--- src/rtl/alu_cmd_sequencer.sv ---
`default_nettype none
// ============================================================================
// Module      : alu_cmd_sequencer
// Description : Initiator for a 16-bit ALU port. Takes single-op or sweep
//               commands, drives registered ALU inputs, captures the result
//               after a settle time and returns it on a valid/ready response.
// Revision    : 1.0 - initial release
// ============================================================================
module alu_cmd_sequencer #(
    parameter int WIDTH  = 16,
    parameter int OPW    = 3,
    parameter int SETTLE = 1
) (
    input  logic             clk,
    input  logic             rst,
    input  logic             cmd_valid,
    output logic             cmd_ready,
    input  logic             cmd_sweep,
    input  logic [OPW-1:0]   cmd_op,
    input  logic [WIDTH-1:0] cmd_a,
    input  logic [WIDTH-1:0] cmd_b,
    output logic [OPW-1:0]   alu_op,
    output logic [WIDTH-1:0] alu_a,
    output logic [WIDTH-1:0] alu_b,
    input  logic [WIDTH-1:0] alu_y,
    input  logic             alu_cout,
    output logic             rsp_valid,
    input  logic             rsp_ready,
    output logic [OPW-1:0]   rsp_op,
    output logic [WIDTH-1:0] rsp_y,
    output logic             rsp_cout,
    output logic             rsp_last,
    output logic             busy
);

    localparam logic [1:0]     c_IDLE      = 2'd0;
    localparam logic [1:0]     c_DRIVE     = 2'd1;
    localparam logic [1:0]     c_RESP      = 2'd2;
    localparam logic [OPW-1:0] c_OP_MAX    = {OPW{1'b1}};
    localparam logic [OPW-1:0] c_OP_ONE    = {{(OPW-1){1'b0}}, 1'b1};
    localparam logic [3:0]     c_SETTLE_LD = 4'(SETTLE - 1);

    logic [1:0]       r_state;
    logic [1:0]       w_next_state;
    logic [3:0]       r_cnt;
    logic             r_sweep;
    logic [OPW-1:0]   r_alu_op;
    logic [WIDTH-1:0] r_alu_a;
    logic [WIDTH-1:0] r_alu_b;
    logic             r_rsp_valid;
    logic [OPW-1:0]   r_rsp_op;
    logic [WIDTH-1:0] r_rsp_y;
    logic             r_rsp_cout;
    logic             r_rsp_last;

    logic             w_cmd_ready;
    logic             w_accept;
    logic             w_capture;
    logic             w_release;
    logic             w_step;
    logic             w_last_op;

    always_ff @(posedge clk) begin
        if (rst) begin
            r_state <= c_IDLE;
        end else begin
            r_state <= w_next_state;
        end
    end

    always_comb begin
        w_next_state = r_state;
        w_cmd_ready  = 1'b0;
        w_accept     = 1'b0;
        w_capture    = 1'b0;
        w_release    = 1'b0;
        w_step       = 1'b0;
        w_last_op    = (r_alu_op == c_OP_MAX);
        case (r_state)
            c_IDLE: begin
                w_cmd_ready = ~rst;
                if (cmd_valid) begin
                    w_accept     = 1'b1;
                    w_next_state = c_DRIVE;
                end
            end
            c_DRIVE: begin
                if (r_cnt == 4'd0) begin
                    w_capture    = 1'b1;
                    w_next_state = c_RESP;
                end
            end
            c_RESP: begin
                if (rsp_ready) begin
                    w_release = 1'b1;
                    // Sweep stops at the all-ones opcode rather than wrapping.
                    if (r_sweep && !w_last_op) begin
                        w_step       = 1'b1;
                        w_next_state = c_DRIVE;
                    end else begin
                        w_next_state = c_IDLE;
                    end
                end
            end
            default: w_next_state = c_IDLE;
        endcase
    end

    always_ff @(posedge clk) begin
        if (rst) begin
            r_cnt       <= 4'd0;
            r_sweep     <= 1'b0;
            r_alu_op    <= '0;
            r_alu_a     <= '0;
            r_alu_b     <= '0;
            r_rsp_valid <= 1'b0;
            r_rsp_op    <= '0;
            r_rsp_y     <= '0;
            r_rsp_cout  <= 1'b0;
            r_rsp_last  <= 1'b0;
        end else begin
            if (w_accept) begin
                r_alu_a  <= cmd_a;
                r_alu_b  <= cmd_b;
                r_alu_op <= cmd_sweep ? '0 : cmd_op;
                r_sweep  <= cmd_sweep;
                r_cnt    <= c_SETTLE_LD;
            end
            if (r_state == c_DRIVE && r_cnt != 4'd0) begin
                r_cnt <= r_cnt - 4'd1;
            end
            if (w_capture) begin
                r_rsp_y     <= alu_y;
                r_rsp_cout  <= alu_cout;
                r_rsp_op    <= r_alu_op;
                r_rsp_valid <= 1'b1;
                r_rsp_last  <= ~r_sweep | w_last_op;
            end
            if (w_release) begin
                r_rsp_valid <= 1'b0;
            end
            if (w_step) begin
                r_alu_op <= r_alu_op + c_OP_ONE;
                r_cnt    <= c_SETTLE_LD;
            end
        end
    end

    assign cmd_ready = w_cmd_ready;
    assign alu_op    = r_alu_op;
    assign alu_a     = r_alu_a;
    assign alu_b     = r_alu_b;
    assign rsp_valid = r_rsp_valid;
    assign rsp_op    = r_rsp_op;
    assign rsp_y     = r_rsp_y;
    assign rsp_cout  = r_rsp_cout;
    assign rsp_last  = r_rsp_last;
    assign busy      = (r_state != c_IDLE);

endmodule
`default_nettype wire

--- config.mk ---
export PLATFORM = asap7
export DESIGN_NAME = alu_cmd_sequencer
export DESIGN_NICKNAME = d
export VERILOG_FILES = /design/src/rtl/alu_cmd_sequencer.sv
export SDC_FILE = /design/constraint.sdc
export NUM_CORES = 1
export LEC_CHECK = 0
export BUFFER_PORTS_ARGS = -buffer_cell BUFx4_ASAP7_75t_R
export CORE_UTILIZATION = 47
export CORNER = BC
export CTS_CLUSTER_SIZE = 12
export DETAILED_ROUTE_END_ITERATION = 10
export PLACE_DENSITY_LB_ADDON = 0.08
export SLEW_MARGIN = 20
export SYNTH_ARGS = -nofsm -noshare
export SYNTH_HDL_FRONTEND = slang
export SYNTH_SLANG_ARGS = --single-unit
export TNS_END_PERCENT = 1
--- constraint.sdc ---
# times in ps, capacitances in fF
create_clock -name clk -period 190 [get_ports clk]
set_input_delay 19 -clock clk [delete_from_list [all_inputs] [get_ports clk]]
set_output_delay 19 -clock clk [all_outputs]
set_load 1 [all_outputs]
==> summary.md, run 1 <==
| Metric | Value |
|---|---|
| Placer's final routability congestion estimate | 0.506 |
| Post-CTS setup buffers | 0 |
| Worst slack, placed | 16.4 ps |
| Fin. max-slew vios | 0 |
| Final core utilization | 0.680 |
| Final Hold Fails | 0 |
| Worst-path fanout max | 5 |
| Sequential cell fraction of total power | 0.425 |
| Die span in x | 11.2 um |
| Gr ovfl total | 0 |
| Vias in the first global route | 2,972 |
| CTS Hold Buffers Added | 5 |
| Min-Delay Path Class | in -> reg |
| Core box area | 81.8 um2 |
| Post-DRT Antenna Nets | 0 |
| Reg2Reg Depth | 5 |
| IO Port Bufs | 115 |
| Tightest Pin Transition | 56.6 ps |
| Most frequent cells in the layout | BUFx4, INVx1, DFFHQNx1, OA211x2, OR2x2 |
| WL final | 849 um |
| Post-route DRC | 0 |
| Clock Latency Late Sink | 45 ps |
| Worst-path clk slew | 23 ps |
| Maximum clock path buffer count | 2 |
| TritonCTS Buffers | 9 |
| All-layer global routing usage | 0.0844 |
| Mapped Avg Cell Area | 0.130 um2 |
| Clock skew | 3.25 ps |
| Seq cells post-synth | 64 |
| Vias | 3,149 |
| Pin count of the biggest net entering global routing | 32 |
| Final period utilization | 0.915 |
| Relative slew margins | 0.823 |
| Diode count | 0 |
| DP Wirelength | 627 um |
| Max Clock Freq | 5.75 GHz |
| Area Growth Syn to Fin | 39.5% |
| CP arrival | 155 ps |
| Initial Utilization | 0.487 |
| Drt initial violations | 90 |
| Pre-antenna DRT Iters | 3 |
| Peak VDD IR | 0.00785 V |
| Area of the mapped netlist | 39.8 um2 |
| CTS tree | done |
| CP Data Required Time | 171 ps |
| Critical path class | reg -> out |
| Hold Crit Depth | 4 |
| Final min period | 174 ps |
| Fillers | 423 |
| Seq/Total Area, Yosys | 0.468 |
| CTS H-tree lvls | 3 |
| Sw Share | 0.235 |
| Internal power | 1.06 mW |
| First-pass GRT wire length | 1.34 mm |
| Syn. warnings | 1 |
| Final setup viols | 0 |
| Setup crit end kind | primary output |
| Clock root buffer | BUFx2 |
| RSZ-0062 raised after global routing | false |
| Vias/cell | 6.26 |
| Commonest non-fill, non-tap cell in the layout | BUFx4 |
| PostCTS Resize Cnt | 0 |
| Layout cell share with drive strength beyond 1 | 0.606 |
| Clock power frac | 0.358 |
| Die footprint | 126 um2 |
| Setup TNS | 0 ps |
| Sw Pwr | 325 uW |
| I/O pin cnt | 116 |
| PD cells | 24,900 mW/mm2 |
| Number of core rows | 33 |
| Final nets | 489 |
| Gate power share | 0.218 |
| # Max-Cap Violations | 0 |
| Wire length per cell | 1.69 um |
| Startpoint types | flip-flop |
| Netlist cell types | 30 |
| Syn nets | 364 |
| Die Span Y | 11.2 um |
| Number of clock sinks | 64 |
| Post-Syn Instances | 307 |
| Outcome | finished clean |
| Setup ws final | 16.2 ps |
| Static Leakage | 38.0 nW |
registers in the layout, indices dropped and copies added, names as in the netlist:
signal and cells:
alu_a 16, alu_b 16, rsp_y 16, r_cnt 4, alu_op 3, rsp_op 3
r_state 2, r_sweep 1, rsp_cout 1, rsp_last 1, rsp_valid 1
cell type report:
type	instances	area (um2)	share of cell area
inverter	66	2.93	0.0527
multi-input combinational	157	16.4	0.296
clock inverter	1	0.0729	0.00131
timing repair buffer	134	13.3	0.240
tap	66	1.92	0.0346
sequential	64	18.7	0.336
clock buffer	15	2.23	0.0401
final timing paths:
kind / startpoint / to / slack (ps)
worst max-delay path: r_state[1] / cmd_ready / 16
worst max register to register: r_state[1] / alu_op[0] / 17
worst min register to register: alu_op[1] / alu_op[1] / 47
worst min-delay path: cmd_op[1] / alu_op[1] / 5
logic make-up (layout without fill, tap and decap cells):
family	count (synthesis)	in the layout	share of synthesized area
AOI/OAI and AO/OA	72	72	0.209
and+or+nand+nor	85	85	0.203
buffers and inverters	86	216	0.119
DFF	64	64	0.468
cells in the mapped netlist, drive strengths merged:
cell / n / share of area
AND3: 8 / 0.018
AND4: 2 / 0.0055
NOR3: 2 / 0.0080
NOR2: 4 / 0.0088
AOI211: 1 / 0.0044
AND5: 1 / 0.0029
OA21: 3 / 0.0077
AO221: 2 / 0.0077
AO21: 6 / 0.013
DFFHQN: 64 / 0.47
AOI21: 2 / 0.0059
NAND2: 10 / 0.022
AO32: 1 / 0.0029
BUF: 20 / 0.045
OR5: 1 / 0.0029
OR3: 3 / 0.0066
AND2: 3 / 0.0066
OR2: 49 / 0.11
OA211: 56 / 0.16
NAND3: 2 / 0.011
OAI22: 1 / 0.0037
INV: 66 / 0.074
through the flow:
| stage | instances | instance area [um2] | hold slack (ps) | total power [mW] |
|---|---|---|---|---|
| after floorplan | 307 | 39.8 | 13.7 | 0.777 |
| after global placement | 481 | 52.8 | 36.1 | 0.905 |
| after detailed placement | 481 | 52.8 | 36.4 | 0.907 |
| after CTS | 502 | 55.5 | 0.211 | 1.39 |
| after global routing | 503 | 55.6 | 3.27 | 1.42 |
| final | 503 | 55.6 | 4.58 | 1.38 |
power by group through the flow:
stage | Sequential, mW | Clock (mW) | Combinational (mW)
floorplan | 0.603 | 0 | 0.174
global placement | 0.607 | 0 | 0.298
detailed placement | 0.607 | 0 | 0.299
CTS | 0.588 | 0.498 | 0.303
global route | 0.590 | 0.513 | 0.315
finish | 0.587 | 0.495 | 0.301
critical path, cell delays in order (launching register included):
cell and delay [ps]:
DFFHQNx1 59, NAND2x1 23, NOR2x1 9, BUFx4 19
layer usage:
layer / part of all wire / wire [um] / up-vias / track usage
M1: - / - / 1248 / -
M3: 0.44 / 370 / 213 / 0.152
M5: 0.077 / 65 / 0 / 0.0482
M4: 0.11 / 90 / 85 / 0.0341
M6: 0 / 0 / 0 / 0
M2: 0.38 / 323 / 1603 / 0.183
M7: 0 / 0 / - / 0
(Power assumes the default switching activity.)
==> inputs of run 2 (changes only) <==
--- a/config.mk
+++ b/config.mk
@@ -8,3 +8,5 @@
 export BUFFER_PORTS_ARGS = -buffer_cell BUFx4_ASAP7_75t_R
-export CORE_UTILIZATION = 47
+export CELL_PAD_IN_SITES_DETAIL_PLACEMENT = 1
+export CELL_PAD_IN_SITES_GLOBAL_PLACEMENT = 1
+export CORE_UTILIZATION = 38
 export CORNER = BC
==> constraint.sdc (replaced) <==
# times in ps, capacitances in fF
create_clock -name clk -period 190 [get_ports clk]
set_input_delay 38 -clock clk [delete_from_list [all_inputs] [get_ports clk]]
set_output_delay 38 -clock clk [all_outputs]
set_load 1 [all_outputs]
==> run 2 against run 1 <==
Total power shrank 9.6%; global-route usage down 0.71 points; worst hold slack better by 1.2 ps; critical path depth up 1; die area up 19%; sequential share of layout area is 0.23 points higher; clock skew up 0.58 ps; sequential power about the same; first-iteration DRC count fell by 26%; worst setup slack lost 8.1 ps.
==> summary.md, run 2 (synthesized netlist as in run 1, its figures left out) <==
| Metric | Value |
|---|---|
| Outcome | finished clean (unchanged) |
| Commonest non-fill, non-tap cell in the layout | BUFx4 (unchanged) |
| Reg2Reg Depth | 5 (unchanged) |
| Area Growth Syn to Fin | 38.6% (was 39.5%) |
| PD cells | 22,600 mW/mm2 (was 24,900 mW/mm2) |
| Layout cell share with drive strength beyond 1 | 0.609 (was 0.606) |
| Die Span Y | 12.2 um (was 11.2 um) |
| Worst-path fanout max | 3 (was 5) |
| Startpoint types | flip-flop (unchanged) |
| Setup TNS | 0 ps (unchanged) |
| DP Wirelength | 705 um (was 627 um) |
| Static Leakage | 37.8 nW (was 38.0 nW) |
| WL final | 927 um (was 849 um) |
| Vias/cell | 6.07 (was 6.26) |
| RR Endpoint | rsp_valid (was alu_op[0]) |
| Min-Delay Path Class | in -> reg (unchanged) |
| Pre-antenna DRT Iters | 2 (was 3) |
| Drt initial violations | 67 (was 90) |
| CP arrival | 144 ps (was 155 ps) |
| Vias | 3,091 (was 3,149) |
| Clock root buffer | BUFx2 (unchanged) |
| Placed insts | 488 (was 481) |
| Hold Crit Depth | 2 (was 4) |
| CTS H-tree lvls | 3 (unchanged) |
| CP Data Required Time | 152 ps (was 171 ps) |
| Setup ws final | 8.09 ps (was 16.2 ps) |
| All-layer global routing usage | 0.0773 (was 0.0844) |
| Core box area | 102 um2 (was 81.8 um2) |
| Top sig layer | M5 (unchanged) |
| CTS tree | done (unchanged) |
| RSZ-0062 raised after global routing | false (unchanged) |
| Final nets | 487 (was 489) |
| Pin count of the biggest net entering global routing | 33 (was 32) |
| Area of the multi-input gates | 16.5 um2 (was 16.4 um2) |
| Post-DRT Antenna Nets | 0 (unchanged) |
| Post-DP Area | 53.1 um2 (was 52.8 um2) |
| Clock skew | 3.83 ps (was 3.25 ps) |
| Final period utilization | 0.957 (was 0.915) |
| Setup crit end kind | primary output (unchanged) |
| Reg2reg start | r_cnt[2] (was r_state[1]) |
| Non-filler cells, final | 509 (was 503) |
| Diode count | 0 (unchanged) |
| Final setup viols | 0 (unchanged) |
| Fillers | 751 (was 423) |
| Post-route cell area | 55.2 um2 (was 55.6 um2) |
| Peak VDD IR | 0.00628 V (was 0.00785 V) |
| M2 WL | 368 um (was 323 um) |
| Die span in x | 12.2 um (was 11.2 um) |
| Hold endpoint | r_state[1] (was alu_op[1]) |
| Worst-path clk slew | 24 ps (was 23 ps) |
| Number of clock sinks | 64 (unchanged) |
| I/O pin cnt | 116 (unchanged) |
| Tightest Pin Transition | 61.5 ps (was 56.6 ps) |
| M3 Wirelength | 416 um (was 370 um) |
| Maximum clock path buffer count | 2 (unchanged) |
| Post-route DRC | 0 (unchanged) |
| Worst slack, placed | 15.0 ps (was 16.4 ps) |
| Worst Hold Launch | rst (was cmd_op[1]) |
| Number of core rows | 37 (was 33) |
| Max Clock Freq | 5.50 GHz (was 5.75 GHz) |
| M4 WL | 84 um (was 90 um) |
| Final Hold Fails | 0 (unchanged) |
| Initial Utilization | 0.391 (was 0.487) |
| Placer's final routability congestion estimate | 0.504 (was 0.506) |
| Most frequent cells in the layout | BUFx4, INVx1, DFFHQNx1, OA211x2, OR2x2 (unchanged) |
| Vias in the first global route | 3,100 (was 2,972) |
| Total power | 1.25 mW (was 1.38 mW) |
| Fin. max-slew vios | 0 (unchanged) |
| Hold Worst Slack | 5.81 ps (was 4.58 ps) |
| TritonCTS Buffers | 9 (unchanged) |
| Relative slew margins | 0.808 (was 0.823) |
| Final min period | 182 ps (was 174 ps) |
| Reg2Reg Setup Slack | 21 ps (was 17 ps) |
| Reg area | 18.7 um2 (about the same) |
| Critical path class | reg -> out (unchanged) |
| Wire length per cell | 1.82 um (was 1.69 um) |
| Die footprint | 150 um2 (was 126 um2) |
| IO Port Bufs | 115 (unchanged) |
| # Max-Cap Violations | 0 (unchanged) |
| First-pass GRT wire length | 1.48 mm (was 1.34 mm) |
| Gr ovfl total | 0 (unchanged) |
| Clock Latency Late Sink | 45 ps (about the same) |
| CP startpoint | r_state[0] (was r_state[1]) |
| Final core utilization | 0.542 (was 0.680) |
| CTS Hold Buffers Added | 0 (was 5) |
[run 2: power breakdown]
group	internal (mW)	switching (mW)
clock	0.174	0.182
sequential	0.567	0.0183
combinational	0.193	0.115
[run 2: worst max-delay path, stage by stage, from the launching register on]
cell and delay, ps:
DFFHQNx2 46, BUFx3 18, NAND2x2 9, NOR2x1 7, BUFx4 19
[run 2: routing by layer]
metal,track usage,vias to the layer above
M1,-,1244
M2,0.168,1592
M3,0.148,179
M4,0.0291,76
M5,0.0343,0
M6,0,0
M7,0,-
[run 2: area by class of cell]
cell class	count	share of cell area
timing repair buffer	132	0.243
clock inverter	1	0.00132
multi-input combinational	157	0.299
sequential	64	0.338
tap	74	0.0391
clock buffer	15	0.0272
inverter	66	0.0530
[run 2: timing repair]
item / in CTS / in global routing
setup endpoints to repair: 2 / 1
cloned: 0 / 0
gates resized for setup: 3 / 1
setup buffers: 2 / 3
[run 2: worst max path at each step]
stage,endpoint,slack [ps]
after global placement,rsp_valid,17
final,cmd_ready,8
after detailed placement,rsp_valid,15
after floorplan,rsp_y[0],24
after global routing,cmd_ready,2
after CTS,cmd_ready,0.5
==> inputs of run 3 (changes only) <==
Settings changed: BUFFER_PORTS_ARGS -buffer_cell BUFx4_ASAP7_75t_R to unset, CORE_UTILIZATION 38 to 47, DONT_BUFFER_PORTS set to 1.
==> run 3 against run 2 <==
Die area fell by 16%; worst hold slack got worse by 1.9 ps; wire length fell by 12%; clock skew barely moved; combinational power fell by 40%; largest cell class unchanged; clock power rose by 1%; sequential cell count did not move.
==> summary.md, run 3 (synthesized netlist as in run 1, its figures left out) <==
| Metric | Value |
|---|---|
| Vias | 2,592 (was 3,091) |
| Placed insts | 365 (was 488) |
| Final Hold Fails | 0 (unchanged) |
| Maximum clock path buffer count | 2 (unchanged) |
| Worst-path fanout max | 8 (was 3) |
| Clock root buffer | BUFx2 (unchanged) |
| Area of the multi-input gates | 16.4 um2 (was 16.5 um2) |
| Critical Path Slowest Stage Cell | DFFHQNx2 (unchanged) |
| Gr ovfl total | 0 (unchanged) |
| Gate power share | 0.163 (was 0.246) |
| Worst Hold Launch | rst (unchanged) |
| IO Port Bufs | 0 (was 115) |
| I/O pin cnt | 116 (unchanged) |
| Post-DP Area | 41.1 um2 (was 53.1 um2) |
| Layout cell share with drive strength beyond 1 | 0.466 (was 0.609) |
| Worst-path clk slew | 25 ps (was 24 ps) |
| Clock Latency Late Sink | 46 ps (was 45 ps) |
| CTS tree | done (unchanged) |
| Tightest Pin Transition | 78.0 ps (was 61.5 ps) |
| Pre-antenna DRT Iters | 3 (was 2) |
| RSZ-0062 raised after global routing | false (unchanged) |
| CP Data Required Time | 152 ps (about the same) |
| Post-route cell area | 43.1 um2 (was 55.2 um2) |
| Pin count of the biggest net entering global routing | 35 (was 33) |
| PD cells | 26,300 mW/mm2 (was 22,600 mW/mm2) |
| Die Span Y | 11.2 um (was 12.2 um) |
| Wire length per cell | 2.11 um (was 1.82 um) |
| CP bufs+invs | 0 (was 2) |
| Clock skew | 3.79 ps (was 3.83 ps) |
| Fillers | 564 (was 751) |
| CP startpoint | r_state[1] (was r_state[0]) |
| Number of core rows | 33 (was 37) |
| Min-Delay Path Class | in -> reg (unchanged) |
| Internal power | 828 uW (was 935 uW) |
| Non-filler cells, final | 386 (was 509) |
| Diode count | 0 (unchanged) |
| Hold Worst Slack | 3.94 ps (was 5.81 ps) |
| Reg2reg start | r_state[0] (was r_cnt[2]) |
| Peak VDD IR | 0.00531 V (was 0.00628 V) |
| Vias/cell | 6.72 (was 6.07) |
| Worst slack, placed | 11.2 ps (was 15.0 ps) |
| Most frequent cells in the layout | INVx1, DFFHQNx1, OA211x2, OR2x2, BUFx2 (was BUFx4, INVx1, DFFHQNx1, OA211x2, OR2x2) |
| TritonCTS Buffers | 9 (unchanged) |
| # Max-Cap Violations | 0 (unchanged) |
| Relative slew margins | 0.756 (was 0.808) |
| Critical path class | reg -> out (unchanged) |
| Commonest non-fill, non-tap cell in the layout | INVx1 (was BUFx4) |
| Core box area | 81.8 um2 (was 102 um2) |
| CTS H-tree lvls | 3 (unchanged) |
| Reg area | 18.7 um2 (unchanged) |
| Die span in x | 11.2 um (was 12.2 um) |
| Sw Share | 0.269 (was 0.252) |
| Setup ws final | 6.42 ps (was 8.09 ps) |
| Setup TNS | 0 ps (unchanged) |
| Final period utilization | 0.966 (was 0.957) |
| Crit path cell chain | NAND2x1, NOR2x1 (was BUFx3, NAND2x2, NOR2x1, BUFx4) |
| Final min period | 184 ps (was 182 ps) |
| Placer's final routability congestion estimate | 0.511 (was 0.504) |
| Clock power frac | 0.319 (was 0.285) |
| CP arrival | 146 ps (was 144 ps) |
| Setup crit end kind | primary output (unchanged) |
| Vias in the first global route | 2,529 (was 3,100) |
| Max Clock Freq | 5.45 GHz (was 5.50 GHz) |
| Die footprint | 126 um2 (was 150 um2) |
| Final core utilization | 0.527 (was 0.542) |
| Cell family with the largest share of critical-path delay | flip-flops (unchanged) |
| Static Leakage | 28.2 nW (was 37.8 nW) |
| Initial Utilization | 0.487 (was 0.391) |
| All-layer global routing usage | 0.0798 (was 0.0773) |
| Startpoint types | flip-flop (unchanged) |
| First-pass GRT wire length | 1.24 mm (was 1.48 mm) |
| Final setup viols | 0 (unchanged) |
| Sequential cell fraction of total power | 0.519 (was 0.469) |
| Post-DRT Antenna Nets | 0 (unchanged) |
| Final nets | 372 (was 487) |
| Number of clock sinks | 64 (unchanged) |
| Sw Pwr | 305 uW (was 315 uW) |
| WL final | 816 um (was 927 um) |
| Total power | 1.13 mW (was 1.25 mW) |
| Area Growth Syn to Fin | 8.20% (was 38.6%) |
| Drt initial violations | 85 (was 67) |
| Post-route DRC | 0 (unchanged) |
| DP Wirelength | 602 um (was 705 um) |
| Outcome | finished clean (unchanged) |
| Fin. max-slew vios | 0 (unchanged) |
| Worst path max stage delay | 62 ps (was 46 ps) |
-- run 3: cell count changes in the layout (fill, tap and decap cells not counted), sizes merged --
cell / before / now
BUF: 147 / 30
INV: 67 / 69
-- run 3: cell type report --
class                           instances  area share
Multi-Input combinational cell        157       0.381
Tap cell                               66      0.0446
Clock inverter                          3     0.00575
Sequential cell                        64       0.433
Clock buffer                           13      0.0315
Timing Repair Buffer                   17      0.0355
Inverter                               66      0.0680
-- run 3: power by group through the flow --
stage / clock, mW / combinational, mW / sequential, mW
2_1_floorplan: 0 / 0.174 / 0.603
3_3_place_gp: 0 / 0.182 / 0.608
3_5_place_dp: 0 / 0.184 / 0.608
4_1_cts: 0.367 / 0.186 / 0.588
5_1_grt: 0.381 / 0.196 / 0.591
6_report: 0.361 / 0.185 / 0.588
-- run 3: repair_timing --
action / 4_1_cts / 5_1_grt
setup buffers: 0 / 0
endpoints found under the hold margin: 5 / 2
hold buffers: 3 / 2
gates resized for setup: 1 / 0
endpoints found under the setup margin: 1 / 0
-- run 3: metal layers --
metal | track usage | up-vias | part of all wire | routed length (um)
M1 | - | 1014 | - | -
M2 | 0.165 | 1321 | 0.37 | 305
M3 | 0.139 | 177 | 0.39 | 321
M4 | 0.0432 | 80 | 0.12 | 99
M5 | 0.0496 | 0 | 0.11 | 90
M6 | 0 | 0 | 0 | 0
M7 | 0 | - | 0 | 0
-- run 3: path summary, 6_finish.rpt --
path / endpoint / slack, ps / cells past startpoint
max: cmd_ready / 6 / 2
min: r_cnt[2] / 4 / 2
max reg2reg: rsp_y[8] / 16 / 4
min reg2reg: r_cnt[3] / 47 / 2
-- run 3: worst register-to-register path, stage by stage, from the launching register on --
cell and delay (ps):
DFFHQNx1 59, INVx4 14, NAND3x2 37, OR2x4 38
OA211x2 20
